===== config.mk =====
export PLATFORM = ihp-sg13g2
export DESIGN_NAME = sdram_rd_arbiter
export DESIGN_NICKNAME = d
export VERILOG_FILES = /design/src/rtl/sdram_rd_arbiter.sv
export SDC_FILE = /design/constraint.sdc
export NUM_CORES = 1
export LEC_CHECK = 0
export BUFFER_PORTS_ARGS = -buffer_cell sg13g2_buf_2
export CORE_MARGIN = 30
export CORE_UTILIZATION = 37
export DETAILED_ROUTE_END_ITERATION = 6
export PLACE_DENSITY = 0.92
export SLEW_MARGIN = 25
export SYNTH_ARGS = -nofsm -noshare
export SYNTH_HDL_FRONTEND = slang
export SYNTH_SLANG_ARGS = --single-unit

===== constraint.sdc =====
create_clock -name sdram_clk -period 1.45 [get_ports sdram_clk]
set_input_delay 0.29 -clock sdram_clk [delete_from_list [all_inputs] [get_ports sdram_clk]]
set_output_delay 0.29 -clock sdram_clk [all_outputs]
set_load 0.01 [all_outputs]

===== src/rtl/sdram_rd_arbiter.sv =====
// Two-requester burst arbiter in front of the SDRAM controller read port.
// Round-robin by default; define SDRAM_RD_ARB_FIXED_PRIO_EN for fixed priority (requester 0 first).
module sdram_rd_arbiter #(
    parameter int ADDR_W    = 22,
    parameter int DATA_W    = 16,
    parameter int BURST_LEN = 8
) (
    input  logic              sdram_clk,
    input  logic              rst_n,
    input  logic [ADDR_W-1:0] m0_addr,
    input  logic              m0_avalid,
    output logic              m0_aready,
    output logic [DATA_W-1:0] m0_data,
    output logic              m0_valid,
    input  logic              m0_ready,
    input  logic [ADDR_W-1:0] m1_addr,
    input  logic              m1_avalid,
    output logic              m1_aready,
    output logic [DATA_W-1:0] m1_data,
    output logic              m1_valid,
    input  logic              m1_ready,
    output logic [ADDR_W-1:0] rd_addr,
    output logic              rd_avalid,
    input  logic              rd_aready,
    input  logic [DATA_W-1:0] rd_data,
    input  logic              rd_valid,
    output logic              rd_ready,
    output logic              busy
);

    localparam int                CNT_W     = (BURST_LEN > 1) ? $clog2(BURST_LEN) : 1;
    localparam logic [CNT_W-1:0]  LAST_BEAT = CNT_W'(BURST_LEN - 1);

    localparam logic [1:0] ST_IDLE = 2'd0;
    localparam logic [1:0] ST_ADDR = 2'd1;
    localparam logic [1:0] ST_DATA = 2'd2;

    logic [1:0]       state;
    logic             grant;
    logic [CNT_W-1:0] beat_cnt;
    logic             winner;
    logic             in_addr;
    logic             in_data;
    logic             addr_fire;
    logic             beat_fire;

`ifdef SDRAM_RD_ARB_FIXED_PRIO_EN
    // NOTE: give every always_comb output a default first so no path leaves it unassigned (latch).
    always_comb begin
        winner = 1'b0;
        if (!m0_avalid) winner = 1'b1;
    end
`else
    logic last;

    always_comb begin
        winner = 1'b0;
        if (m0_avalid && m1_avalid) winner = ~last;
        else if (m1_avalid)         winner = 1'b1;
    end
`endif

    assign in_addr   = (state == ST_ADDR);
    assign in_data   = (state == ST_DATA);
    assign addr_fire = rd_avalid & rd_aready;
    assign beat_fire = rd_valid & rd_ready;

    // NOTE: sequential state uses non-blocking assignments so every register samples pre-edge values.
    always_ff @(posedge sdram_clk or negedge rst_n) begin
        if (!rst_n) begin
            state    <= ST_IDLE;
            grant    <= 1'b0;
            beat_cnt <= '0;
`ifndef SDRAM_RD_ARB_FIXED_PRIO_EN
            last     <= 1'b1;
`endif
        end else begin
            case (state)
                ST_IDLE: begin
                    if (m0_avalid || m1_avalid) begin
                        grant <= winner;
                        state <= ST_ADDR;
                    end
                end
                ST_ADDR: begin
                    if (addr_fire) begin
                        beat_cnt <= '0;
                        state    <= ST_DATA;
                    end
                end
                ST_DATA: begin
                    if (beat_fire) begin
                        if (beat_cnt == LAST_BEAT) begin
                            state <= ST_IDLE;
`ifndef SDRAM_RD_ARB_FIXED_PRIO_EN
                            last  <= grant;
`endif
                        end else begin
                            beat_cnt <= beat_cnt + 1'b1;
                        end
                    end
                end
                default: state <= ST_IDLE;
            endcase
        end
    end

    // Handshakes are gated by state so a reset drops them immediately.
    assign rd_avalid = in_addr;
    assign rd_addr   = in_addr ? (grant ? m1_addr : m0_addr) : '0;
    assign m0_aready = in_addr & ~grant & rd_aready;
    assign m1_aready = in_addr &  grant & rd_aready;

    assign rd_ready  = in_data & (grant ? m1_ready : m0_ready);
    assign m0_valid  = in_data & ~grant & rd_valid;
    assign m1_valid  = in_data &  grant & rd_valid;
    assign m0_data   = rd_data;
    assign m1_data   = rd_data;

    assign busy      = (state != ST_IDLE);

endmodule


== Yosys cells after proc, flatten, opt, wreduce, memory -nomap -nowiden ==
Index checks and enable logic that the tools add are counted.

* Register bits: 7
* Latch bits: 0
* Memory bits (writable): 0
* Memory bits (read-only): 0
* Input port bits: 68
* Memories: 0

* $add $sub $neg: 1
* Multiply operators: 0
* Div/mod/pow operators: 0
* $lt $le $gt $ge: 0
* Equality and inequality tests: 8
* Shifts and indexed selects: 0
* Muxes and demuxes: 14
* Bitwise operators: 13
* Reduce and logical (&&, ||, !) cells: 9

{| class="wikitable"
|+ Operators by type and width
! cell !! number
|-
| 2-to-1 mux 22 bit || 2
|-
| bitwise AND 1 bit || 11
|-
| 2-to-1 mux 3 bit || 3
|-
| 2-to-1 mux 2 bit || 4
|-
| AND reduction 4 bit || 2
|-
| inequality test 2 x 1 -> 1 bit, second input constant || 3
|-
| one-hot mux 2 bit (3 select lines) || 1
|-
| one-hot mux 3 bit (2 select lines) || 1
|-
| inequality test 2 bit, second input constant || 2
|-
| nonzero test 2 bit || 2
|-
| adder 3 x 1 -> 3 bit, second input constant || 1
|-
| == test 3 bit, second input constant || 1
|-
| 2-to-1 mux 1 bit || 3
|-
| AND reduction 3 bit || 1
|-
| == test 2 x 1 -> 1 bit, second input constant || 1
|-
| == test 2 bit, second input constant || 1
|-
| logical NOT 2 bit || 1
|-
| inverter 1 bit || 2
|-
| AND reduction 2 bit || 1
|-
| logical AND 1 bit || 1
|-
| logical OR 1 bit || 1
|}

== Depth between registers and ports, before layout ==
Gate-level depths: netlist of run 1.

* Depth after elaboration: 5
* Gate-level depth with buffers: 5
* Mapped depth without buffers: 5

== Least setup slack after synthesis of run 1 ==
OpenSTA, ideal clock, no wires.

* Path kind: register -> output
* Start point: register grant
* End point: output rd_addr[10]
* Arrival: 670 ps
* Data required time: 1,160 ps
* Path slack: 490 ps
* Stages on the path, launching flop included: 6
* Cell sequence: dfrbpq_1 > buf_8 > inv_1 > buf_1 > nand2_1 > a21oi_1

* Longest elaborated chain between the ends: 2

{| class="wikitable"
|+ RTL lines
! item !! RTL line !! text
|-
| start: declaration || 39 || <nowiki>logic grant;</nowiki>
|-
| start signal: assignment || 81 || <nowiki>grant <= winner;</nowiki>
|-
| 2-to-1 mux 22 bit (2 in a row) || 110 || <nowiki>assign rd_addr = in_addr ? (grant ? m1_addr : m0_addr) : '0;</nowiki>
|-
| end: declaration || 22 || <nowiki>output logic [ADDR_W-1:0] rd_addr,</nowiki>
|}

Every way passes these cells.

== Worst setup path in the final report of run 1 ==
* Start point: register grant
* End point: output rd_addr[12]

The elaborated chain is that of the path after synthesis.

==> results.sh, run 1 <==
export IMPL_start_util_pct=37.3
export IMPL_ys_ff_latch=7
export IMPL_start_kind="flip-flop"
export IMPL_synth_seq_area_share_pct=22.2
export IMPL_fmax_ghz=0.784
export IMPL_nets=278
export IMPL_fp_row_count=17
export IMPL_synthCells=154
export IMPL_grt_max_degree=9
export IMPL_ir_drop_uv=10100
export IMPL_switching_share_pct=43.9
export IMPL_hold_buffers=0
export IMPL_ant_nets=0
export IMPL_portBuffers=80
export IMPL_rsz0062_at_grt="false"
export IMPL_muxShareOfSynthArea_pct=2.47
export IMPL_design_core_area_sq_mm=0.00413
export IMPL_place_inst=205
export IMPL_end_kind="primary output"
export IMPL_grt_pass1_vias=1030
export IMPL_grt_usage_pct=4.96
export IMPL_dpl_hpwl_mm=5.13
export IMPL_clkSlewWorstSetupHoldPaths_ps=50
export IMPL_power_leakage_nw=137
export IMPL_setup_worst_path_class="flip-flop to primary output"
export IMPL_fin_setup_tns_ps=0
export IMPL_diodes=0
export IMPL_synthToLayoutAreaGrowth_pct=34.6
export IMPL_drive_above_1_share_pct=41.6
export IMPL_total_power_w=0.00131
export IMPL_final_cells=209
export IMPL_wl_per_cell_microns=27.7
export IMPL_drc=0
export IMPL_synth_simple_gate_area_share_pct=36.4
export IMPL_crit_arrival_ps=990
export IMPL_fillers=275
export IMPL_powerDensity_mw_per_mm2=629
export IMPL_maxSlewHeadroom_pct=93.5
export IMPL_grt_overflow=0
export IMPL_num_vias=1071
export IMPL_slew_violations=0
export IMPL_first_pass_iters=4
export IMPL_netlist_area_leader_share_pct=24.0
export IMPL_htree_levels=1
export IMPL_die_x_microns=125
export IMPL_tritoncts="done"
export IMPL_ys_warn_count=1
export IMPL_p_seq_share_pct=30.5
export IMPL_post_cts_resized=0
export IMPL_p_sw_w=0.000573
export IMPL_ys_types=21
export IMPL_drv_cap=0
export IMPL_syn_area_per_cell_sq_um=10.0
export IMPL_clk_path_buf_depth=2
export IMPL_clock_latency_ps=150
export IMPL_cp_max_fo=8
export IMPL_postCtsSetupRepairBufs=0
export IMPL_drt_total_wl_mm=5.79
export IMPL_via_per_inst=5.12
export IMPL_pin_count=129
export IMPL_combPwrFrac_pct=62.6
export IMPL_worst_ep_required_time_ps=1160
export IMPL_clock_root_buffer="buf_2"
export IMPL_yosysTopAreaCell="nand2_1"
export IMPL_drv_fanout=0
export IMPL_cts_inserted_buffers=3
export IMPL_hold_violations=0
export IMPL_die_h_microns=125
export IMPL_hp_class="input pin to flip-flop"
export IMPL_synth_compound_area_share_pct=17.8
export IMPL_synth_xor_area_share_pct=0
export IMPL_synthTopCellsByArea="nand2_1 24%, dfrbpq_1 22%, buf_1 18%, a21oi_1 14%, nand3_1 3.5%"
export IMPL_pwr_share_clk_pct=6.9
export IMPL_p_int_w=0.000733
export IMPL_layout_commonest_cell="buf_2"
export IMPL_netlist_area_sq_mm=0.00154
export IMPL_finalSetupViolations=0
export IMPL_fin_crit_sh_pct=88.0
export IMPL_synth_comb_area_leader="simple AND/OR/NAND/NOR gates"
export IMPL_finalCriticalPeriod_ps=1280
export IMPL_drt_iter0_markers=90
export IMPL_status="completed"
export IMPL_grt_pass1_wl_mm=8.14
export IMPL_final_cell_mix="84 x buf_2, 51 x nand2_1, 23 x a21oi_1, 9 x buf_1, 7 x dfrbpq_1"
export IMPL_worst_slew_pin_slew_ps=163
export IMPL_die_area_sq_mm=0.0155
export IMPL_routabilityCongestion=0.591
export IMPL_synth_nets=222
export IMPL_skew_ps=2.88
export IMPL_rrSetupSlack_ps=380
export IMPL_cts_sinks=7
export IMPL_tap_cells=0
export IMPL_antenna_found_initial=0
## sequential cells by signal, summed over array words and instances, names as in the netlist
name / cells
last: 1
grant: 1
state: 2
beat_cnt: 3
## per-stage QoR
stage	worst slack, ps	utilization [%]	cell area [sq um]	hold slack (ps)
3_3_place_gp	359	49.4	2040	313
2_1_floorplan	490	-	1540	301
5_1_grt	61.4	50.2	2080	311
6_report	175	50.2	2080	316
4_1_cts	159	50.2	2080	314
3_5_place_dp	344	49.4	2040	328
## final cells by class
class	count	area, sq um	share of cell area (%)
Timing Repair Buffer	90	800	38.5
Clock buffer	3	27.2	1.31
Sequential cell	7	343	16.5
Inverter	5	27.2	1.31
Multi-Input combinational cell	103	873	42.0
Clock inverter	1	5.44	0.262
## path summary, 6_finish.rpt
check / startpoint / end / cells past startpoint
worst max register to register: grant$_DFFE_PN0P_ / last$_DFFE_PN1P_ / 5
worst min-delay path: m1_avalid / grant$_DFFE_PN0P_ / 3
worst min register to register: last$_DFFE_PN1P_ / last$_DFFE_PN1P_ / 1
worst max-delay path: grant$_DFFE_PN0P_ / rd_addr[12] / 5
min in group asynchronous: rst_n / state[0]$_DFFE_PN0P_ / 1
max in group asynchronous: rst_n / beat_cnt[0]$_DFFE_PN0P_ / 1
## synth_stat cells
cell type,count
nand2_1,51
buf_1,38
a21oi_1,23
dfrbpq_1,7
nand3_1,6
o21ai_1,6
inv_1,5
nor2_1,4
nor2b_2,2
a22oi_1,1
and2_1,1
and3_1,1
buf_8,1
mux2_1,1
mux2_2,1
nand2b_1,1
nand4_1,1
nor2b_1,1
nor3_1,1
or2_1,1
or3_1,1
## cell families (layout without fill, tap and decap cells)
family          count (synthesis)  in the layout
buf+inv                        44             99
simple gates                   71             71
compound gates                 30             30
mux                             2              2
flops                           7              7
## critical path: stages (launching register included)
cell and delay, ps:
dfrbpq_1 220, inv_1 140, buf_1 200, nand2_1 80, a21oi_1 90, buf_2 100
## routing by layer
| metal | global-route usage (%) | up-vias | part of all wire, % | wire [microns] |
|---|---|---|---|---|
| Metal1 | - | 579 | - | - |
| Metal2 | 13.3 | 475 | 56 | 3270 |
| Metal3 | 7.19 | 17 | 42 | 2430 |
| Metal4 | 0.0295 | 0 | 1.5 | 89 |
| Metal5 | 0 | - | 0 | 0 |
## power by group through the flow
stage	Sequential [W]	Clock (W)	Combinational, W
after floorplan	0.000384	0	0.000496
after global placement	0.000397	0	0.000817
after detailed placement	0.000401	0	0.000828
after CTS	0.000398	0.0000909	0.000831
after global routing	0.000405	0.0000979	0.000914
final	0.000398	0.0000899	0.000818
No activity file was read; power rests on OpenSTA's default activity.
==> inputs of run 2 (changes only) <==
--- a/config.mk
+++ b/config.mk
@@ -6,9 +6,11 @@
 export NUM_CORES = 1
 export LEC_CHECK = 0
+export ABC_AREA = 1
 export BUFFER_PORTS_ARGS = -buffer_cell sg13g2_buf_2
 export CORE_MARGIN = 30
-export CORE_UTILIZATION = 37
+export CORE_UTILIZATION = 38
 export DETAILED_ROUTE_END_ITERATION = 6
-export PLACE_DENSITY = 0.92
+export GPL_ROUTABILITY_DRIVEN = 0
+export PLACE_DENSITY = 0.93
 export SLEW_MARGIN = 25
 export SYNTH_ARGS = -nofsm -noshare
==> constraint.sdc (replaced) <==
create_clock -name sdram_clk -period 1.45 [get_ports sdram_clk]
set_input_delay 0.0725 -clock sdram_clk [delete_from_list [all_inputs] [get_ports sdram_clk]]
set_output_delay 0.0725 -clock sdram_clk [all_outputs]
set_load 0.01 [all_outputs]
==> run 2 against run 1 <==
Die area about the same. Maximum frequency increased by 3.1%. Via count increased by 0.93%. Combinational power decreased by 1%. Utilization increased by 1.4 points. Worst setup slack improved by 38 ps. Sequential share of layout area decreased by 0.34 points. Register-to-register slack improved by 60 ps. Power decreased by 3.4%. Critical endpoint is now rd_addr[3]. Largest cell class is now non-clock buffers.
==> results.sh, run 2 <==
export IMPL_via_per_inst=4.85
export IMPL_hold_violations=0
export IMPL_hp_start="m1_avalid"
export IMPL_tritoncts="done"
export IMPL_r2r_end="beat_cnt[0]$_DFFE_PN0P_"
export IMPL_maxSlewHeadroom_pct=93.7
export IMPL_grt_max_degree=9
export IMPL_reg_top3="beat_cnt: 3 flops, state: 2 flops"
export IMPL_crit_arrival_ps=1160
export IMPL_grt_usage_pct=4.83
export IMPL_drv_fanout=0
export IMPL_ys_types=17
export IMPL_metal2_length_mm=3.42
export IMPL_ir_drop_uv=5810
export IMPL_total_power_w=0.00126
export IMPL_synthTopCellsByArea="dfrbpq_1 22%, nand2_1 16%, buf_1 16%, o21ai_1 14%, inv_1 11%"
export IMPL_final_cells=223
export IMPL_yosysMostFrequentCell="nand2_1"
export IMPL_switching_share_pct=44.7
export IMPL_largest_reg_flops=3
export IMPL_die_area_sq_mm=0.0155
export IMPL_first_pass_iters=4
export IMPL_design_core_area_sq_mm=0.00410
export IMPL_fillers=265
export IMPL_combPwrFrac_pct=63.9
export IMPL_setup_worst_path_class="flip-flop to primary output"
export IMPL_clock_latency_ps=150
export IMPL_hold_buffers=0
export IMPL_reg2reg_from="state[1]$_DFFE_PN0P_"
export IMPL_drt_total_wl_mm=5.64
export IMPL_place_inst=219
export IMPL_synthCells=168
export IMPL_synthFlopType="dfrbpq_1"
export IMPL_ff2ff_path_depth=9
export IMPL_post_route_cell_area_sq_mm=0.00212
export IMPL_antenna_found_initial=0
export IMPL_finalSetupViolations=0
export IMPL_synthTopCellsByCount="35 x nand2_1, 34 x buf_1, 31 x inv_1"
export IMPL_grt_pass1_wl_mm=8.06
export IMPL_hp_class="input pin to flip-flop"
export IMPL_rrSetupSlack_ps=440
export IMPL_drc=0
export IMPL_portBuffers=80
export IMPL_synth_nets=236
export IMPL_fin_setup_tns_ps=0
export IMPL_end_kind="primary output"
export IMPL_rsz0062_at_grt="false"
export IMPL_dpl_hpwl_mm=5.20
export IMPL_seqCellArea_sq_um=343
export IMPL_post_cts_resized=0
export IMPL_syn_area_per_cell_sq_um=9.42
export IMPL_p_int_w=0.000698
export IMPL_fp_row_count=17
export IMPL_netlist_area_leader_share_pct=21.7
export IMPL_cts_inserted_buffers=3
export IMPL_layout_commonest_cell="buf_2"
export IMPL_wl_per_cell_microns=25.3
export IMPL_finalCriticalPeriod_ps=1240
export IMPL_wl_metal4_microns=114
export IMPL_nets=292
export IMPL_die_h_microns=125
export IMPL_clk_path_buf_depth=2
export IMPL_start_kind="flip-flop"
export IMPL_ant_nets=0
export IMPL_synthToLayoutAreaGrowth_pct=33.9
export IMPL_cts_sinks=7
export IMPL_postCtsSetupRepairBufs=0
export IMPL_post_dp_cell_area_sq_mm=0.00209
export IMPL_p_seq_share_pct=29.3
export IMPL_power_leakage_nw=134
export IMPL_slew_violations=0
export IMPL_worst_slew_pin_slew_ps=158
export IMPL_fin_crit_sh_pct=85.3
export IMPL_highest_layer="Metal4"
export IMPL_final_core_util_pct=51.7
export IMPL_drive_above_1_share_pct=41.7
export IMPL_worst_ep_required_time_ps=1380
export IMPL_grt_pass1_vias=1074
export IMPL_drt_iter0_markers=45
export IMPL_skew_ps=0.578
export IMPL_p_sw_w=0.000564
export IMPL_tap_cells=0
export IMPL_final_cell_mix="83 x buf_2, 35 x nand2_1, 32 x inv_1, 25 x o21ai_1, 8 x buf_1"
export IMPL_dr_wl_metal3_mm=2.11
export IMPL_multi_input_area_sq_um=773
export IMPL_clkSlewWorstSetupHoldPaths_ps=40
export IMPL_fmax_ghz=0.808
export IMPL_clock_root_buffer="buf_2"
export IMPL_yosysTopAreaCell="dfrbpq_1"
export IMPL_pin_count=129
export IMPL_num_vias=1081
export IMPL_status="completed"
export IMPL_htree_levels=1
export IMPL_start_util_pct=38.6
export IMPL_powerDensity_mw_per_mm2=596
export IMPL_pwr_share_clk_pct=6.8
export IMPL_top_register="beat_cnt"
export IMPL_cp_max_fo=6
export IMPL_netlist_area_sq_mm=0.00158
export IMPL_min_path_cells=3
export IMPL_drv_cap=0
export IMPL_hold_end="grant$_DFFE_PN0P_"
export IMPL_ys_warn_count=1
export IMPL_ys_ff_latch=7
export IMPL_diodes=0
export IMPL_die_x_microns=125
export IMPL_synth_seq_area_share_pct=21.7
export IMPL_grt_overflow=0
[run 2: cell type report]
| cell class | count | area share, % |
|---|---|---|
| timing repair buffer | 88 | 37.0 |
| sequential | 7 | 16.2 |
| multi-input combinational | 91 | 36.5 |
| clock buffer | 3 | 1.28 |
| clock inverter | 1 | 0.257 |
| inverter | 33 | 8.82 |
[run 2: power by group through the flow]
| stage | clock, W | combinational (W) | sequential, W |
|---|---|---|---|
| 2_1_floorplan | 0 | 0.000482 | 0.000354 |
| 3_3_place_gp | 0 | 0.000798 | 0.000374 |
| 3_5_place_dp | 0 | 0.000819 | 0.000376 |
| 4_1_cts | 0.0000878 | 0.000821 | 0.000372 |
| 5_1_grt | 0.0000973 | 0.000905 | 0.000378 |
| 6_report | 0.0000857 | 0.000806 | 0.000370 |
[run 2: cell families after synthesis]
kind of cell	count (synthesis)	share of synthesized area [%]
simple gates	64	33.4
flops	7	21.7
buf+inv	70	29.5
compound gates	27	15.5
[run 2: metrics by stage]
step                      setup slack (ps)  hold slack (ps)
after global placement                 408              145
after floorplan                        533              170
after global routing                  72.1              102
final                                  213              104
after CTS                              200              101
after detailed placement               372              145
[run 2: critical path, cell delays in order, from the launching register on]
cell and delay (ps):
dfrbpq_1 210, inv_1 50, nor2_2 110, nand2_1 160
buf_1 130, buf_1 120, o21ai_1 120, buf_2 110
[run 2: worst max path at each step]
stage	from	end	slack, ps	cells after the start
floorplan	state[1]$_DFFE_PN0P_	beat_cnt[0]$_DFFE_PN0P_	530	9
global placement	state[0]$_DFFE_PN0P_	rd_addr[6]	410	8
detailed placement	state[0]$_DFFE_PN0P_	rd_addr[3]	370	7
CTS	state[0]$_DFFE_PN0P_	rd_addr[3]	200	7
global route	state[0]$_DFFE_PN0P_	rd_addr[11]	70	8
finish	state[0]$_DFFE_PN0P_	rd_addr[3]	210	7
[run 2: per-layer routing]
layer / vias up / track usage [%]
Metal3: 22 / 6.30
Metal4: 0 / 0.0589
Metal1: 599 / -
Metal5: - / 0
Metal2: 460 / 13.9
==> inputs of run 3 (changes only) <==
- RECOVER_POWER: not set -> 50
==> run 3 against run 2 <==
Final cell count stayed put. Power hardly changed. Sequential share of layout area hardly changed. Sequential cell count stayed put. Register-to-register slack hardly changed. Worst setup slack worse by 2.7 ps. Clock power is 1% higher. Non-clock buffer count stayed put. Die area stayed put. Utilization hardly changed. Largest power group unchanged.
==> results.sh, run 3 (synthesized netlist as in run 2, its figures left out) <==
export IMPL_fin_setup_tns_ps=0
export IMPL_die_h_microns=125
export IMPL_drt_total_wl_mm=5.64
export IMPL_power_leakage_nw=134
export IMPL_diodes=0
export IMPL_maxSlewHeadroom_pct=92.5
export IMPL_portBuffers=80
export IMPL_postCtsSetupRepairBufs=0
export IMPL_final_cell_mix="82 x buf_2, 35 x nand2_1, 32 x inv_1, 25 x o21ai_1, 9 x buf_1"
export IMPL_cts_sinks=7
export IMPL_start_util_pct=38.6
export IMPL_grt_pass1_wl_mm=8.06
export IMPL_nets=292
export IMPL_cts_inserted_buffers=3
export IMPL_powerDensity_mw_per_mm2=596
export IMPL_antenna_found_initial=0
export IMPL_tap_cells=0
export IMPL_largest_reg_flops=3
export IMPL_hold_violations=0
export IMPL_end_kind="primary output"
export IMPL_hold_worst_slack_ps=101
export IMPL_die_area_sq_mm=0.0155
export IMPL_metal2_length_mm=3.43
export IMPL_design_core_area_sq_mm=0.00410
export IMPL_drv_fanout=0
export IMPL_finalSetupViolations=0
export IMPL_via_per_inst=4.84
export IMPL_cp_max_fo=6
export IMPL_clk_path_buf_depth=2
export IMPL_dr_wl_metal3_mm=2.09
export IMPL_clkSlewWorstSetupHoldPaths_ps=40
export IMPL_rrSetupSlack_ps=440
export IMPL_synthToLayoutAreaGrowth_pct=33.8
export IMPL_pin_count=129
export IMPL_layout_commonest_cell="buf_2"
export IMPL_clock_latency_ps=150
export IMPL_grt_max_degree=9
export IMPL_drive_above_1_share_pct=41.3
export IMPL_finalCriticalPeriod_ps=1240
export IMPL_global_route_usage_metal2_pct=13.9
export IMPL_reg_top3="beat_cnt: 3 flops, state: 2 flops"
export IMPL_worst_slew_pin_slew_ps=188
export IMPL_crit_arrival_ps=1170
export IMPL_htree_levels=1
export IMPL_worst_ep_required_time_ps=1380
export IMPL_drv_cap=0
export IMPL_num_vias=1079
export IMPL_wl_per_cell_microns=25.3
export IMPL_hold_buffers=0
export IMPL_status="completed"
export IMPL_hp_start="m1_avalid"
export IMPL_rsz0062_at_grt="false"
export IMPL_ff2ff_path_depth=9
export IMPL_hold_end="grant$_DFFE_PN0P_"
export IMPL_min_path_cells=3
export IMPL_die_x_microns=125
export IMPL_fp_row_count=17
export IMPL_drc=0
export IMPL_final_core_util_pct=51.6
export IMPL_slew_violations=0
export IMPL_busiest_layer="Metal2"
export IMPL_hp_class="input pin to flip-flop"
export IMPL_clock_root_buffer="buf_2"
export IMPL_grt_pass1_vias=1074
export IMPL_skew_ps=0.558
export IMPL_fin_crit_sh_pct=85.5
export IMPL_ant_nets=0
export IMPL_use_metal4_pct=0.0589
export IMPL_reg2reg_from="state[1]$_DFFE_PN0P_"
export IMPL_fmax_ghz=0.806
export IMPL_grt_overflow=0
export IMPL_top_register="beat_cnt"
export IMPL_setup_worst_path_class="flip-flop to primary output"
export IMPL_dpl_hpwl_mm=5.20
export IMPL_tritoncts="done"
export IMPL_r2r_end="beat_cnt[0]$_DFFE_PN0P_"
export IMPL_ir_drop_uv=5810
export IMPL_first_pass_iters=4
export IMPL_drt_iter0_markers=45
export IMPL_post_cts_resized=0
export IMPL_gr_usage_metal3_pct=6.30
export IMPL_grt_usage_pct=4.83
export IMPL_wl_metal4_microns=113
export IMPL_start_kind="flip-flop"
run 3: cell count changes in the layout (fill, tap and decap cells not counted):
cell	previous run	this run
buf_1	8	9
buf_2	83	82
run 3: final cells by class:
| type | instances | area [sq um] |
|---|---|---|
| Clock buffer | 3 | 27.2 |
| Clock inverter | 1 | 5.44 |
| Fill cell | 265 | 1980 |
| Inverter | 33 | 187 |
| Multi-Input combinational cell | 91 | 773 |
| Sequential cell | 7 | 343 |
| Timing Repair Buffer | 88 | 782 |
run 3: report_power, final:
part / internal (W) / switching [W]
registers: 0.000330 / 0.0000400
clock network: 0.0000429 / 0.0000438
logic: 0.000324 / 0.000481
run 3: worst max-delay path, cell delays in order, from the launching register on:
cell and delay, ps:
dfrbpq_1 210, inv_1 50, nor2_2 110, nand2_1 160, buf_1 130, buf_1 120, o21ai_1 120, buf_2 110
run 3: metrics by stage:
step	cells	worst slack, ps	total power (W)	area [sq um]
after CTS	223	200	0.00128	2120
after floorplan	168	533	0.000836	1580
after global placement	219	408	0.00117	2090
final	223	210	0.00126	2120
after detailed placement	219	372	0.00119	2090
after global routing	223	72.1	0.00138	2120
run 3: worst max-delay path by stage:
| stage | start | to | slack [ps] | depth (start not counted) |
|---|---|---|---|---|
| finish | state[0]$_DFFE_PN0P_ | rd_addr[3] | 210 | 7 |
| detailed placement | state[0]$_DFFE_PN0P_ | rd_addr[3] | 370 | 7 |
| global placement | state[0]$_DFFE_PN0P_ | rd_addr[6] | 410 | 8 |
| CTS | state[0]$_DFFE_PN0P_ | rd_addr[3] | 200 | 7 |
| global route | state[0]$_DFFE_PN0P_ | rd_addr[11] | 70 | 8 |
| floorplan | state[1]$_DFFE_PN0P_ | beat_cnt[0]$_DFFE_PN0P_ | 530 | 9 |
run 3: metal layers:
metal	up-vias	share of wire, %
Metal5	-	0
Metal4	0	2.0
Metal3	20	37
Metal2	460	61
Metal1	599	-
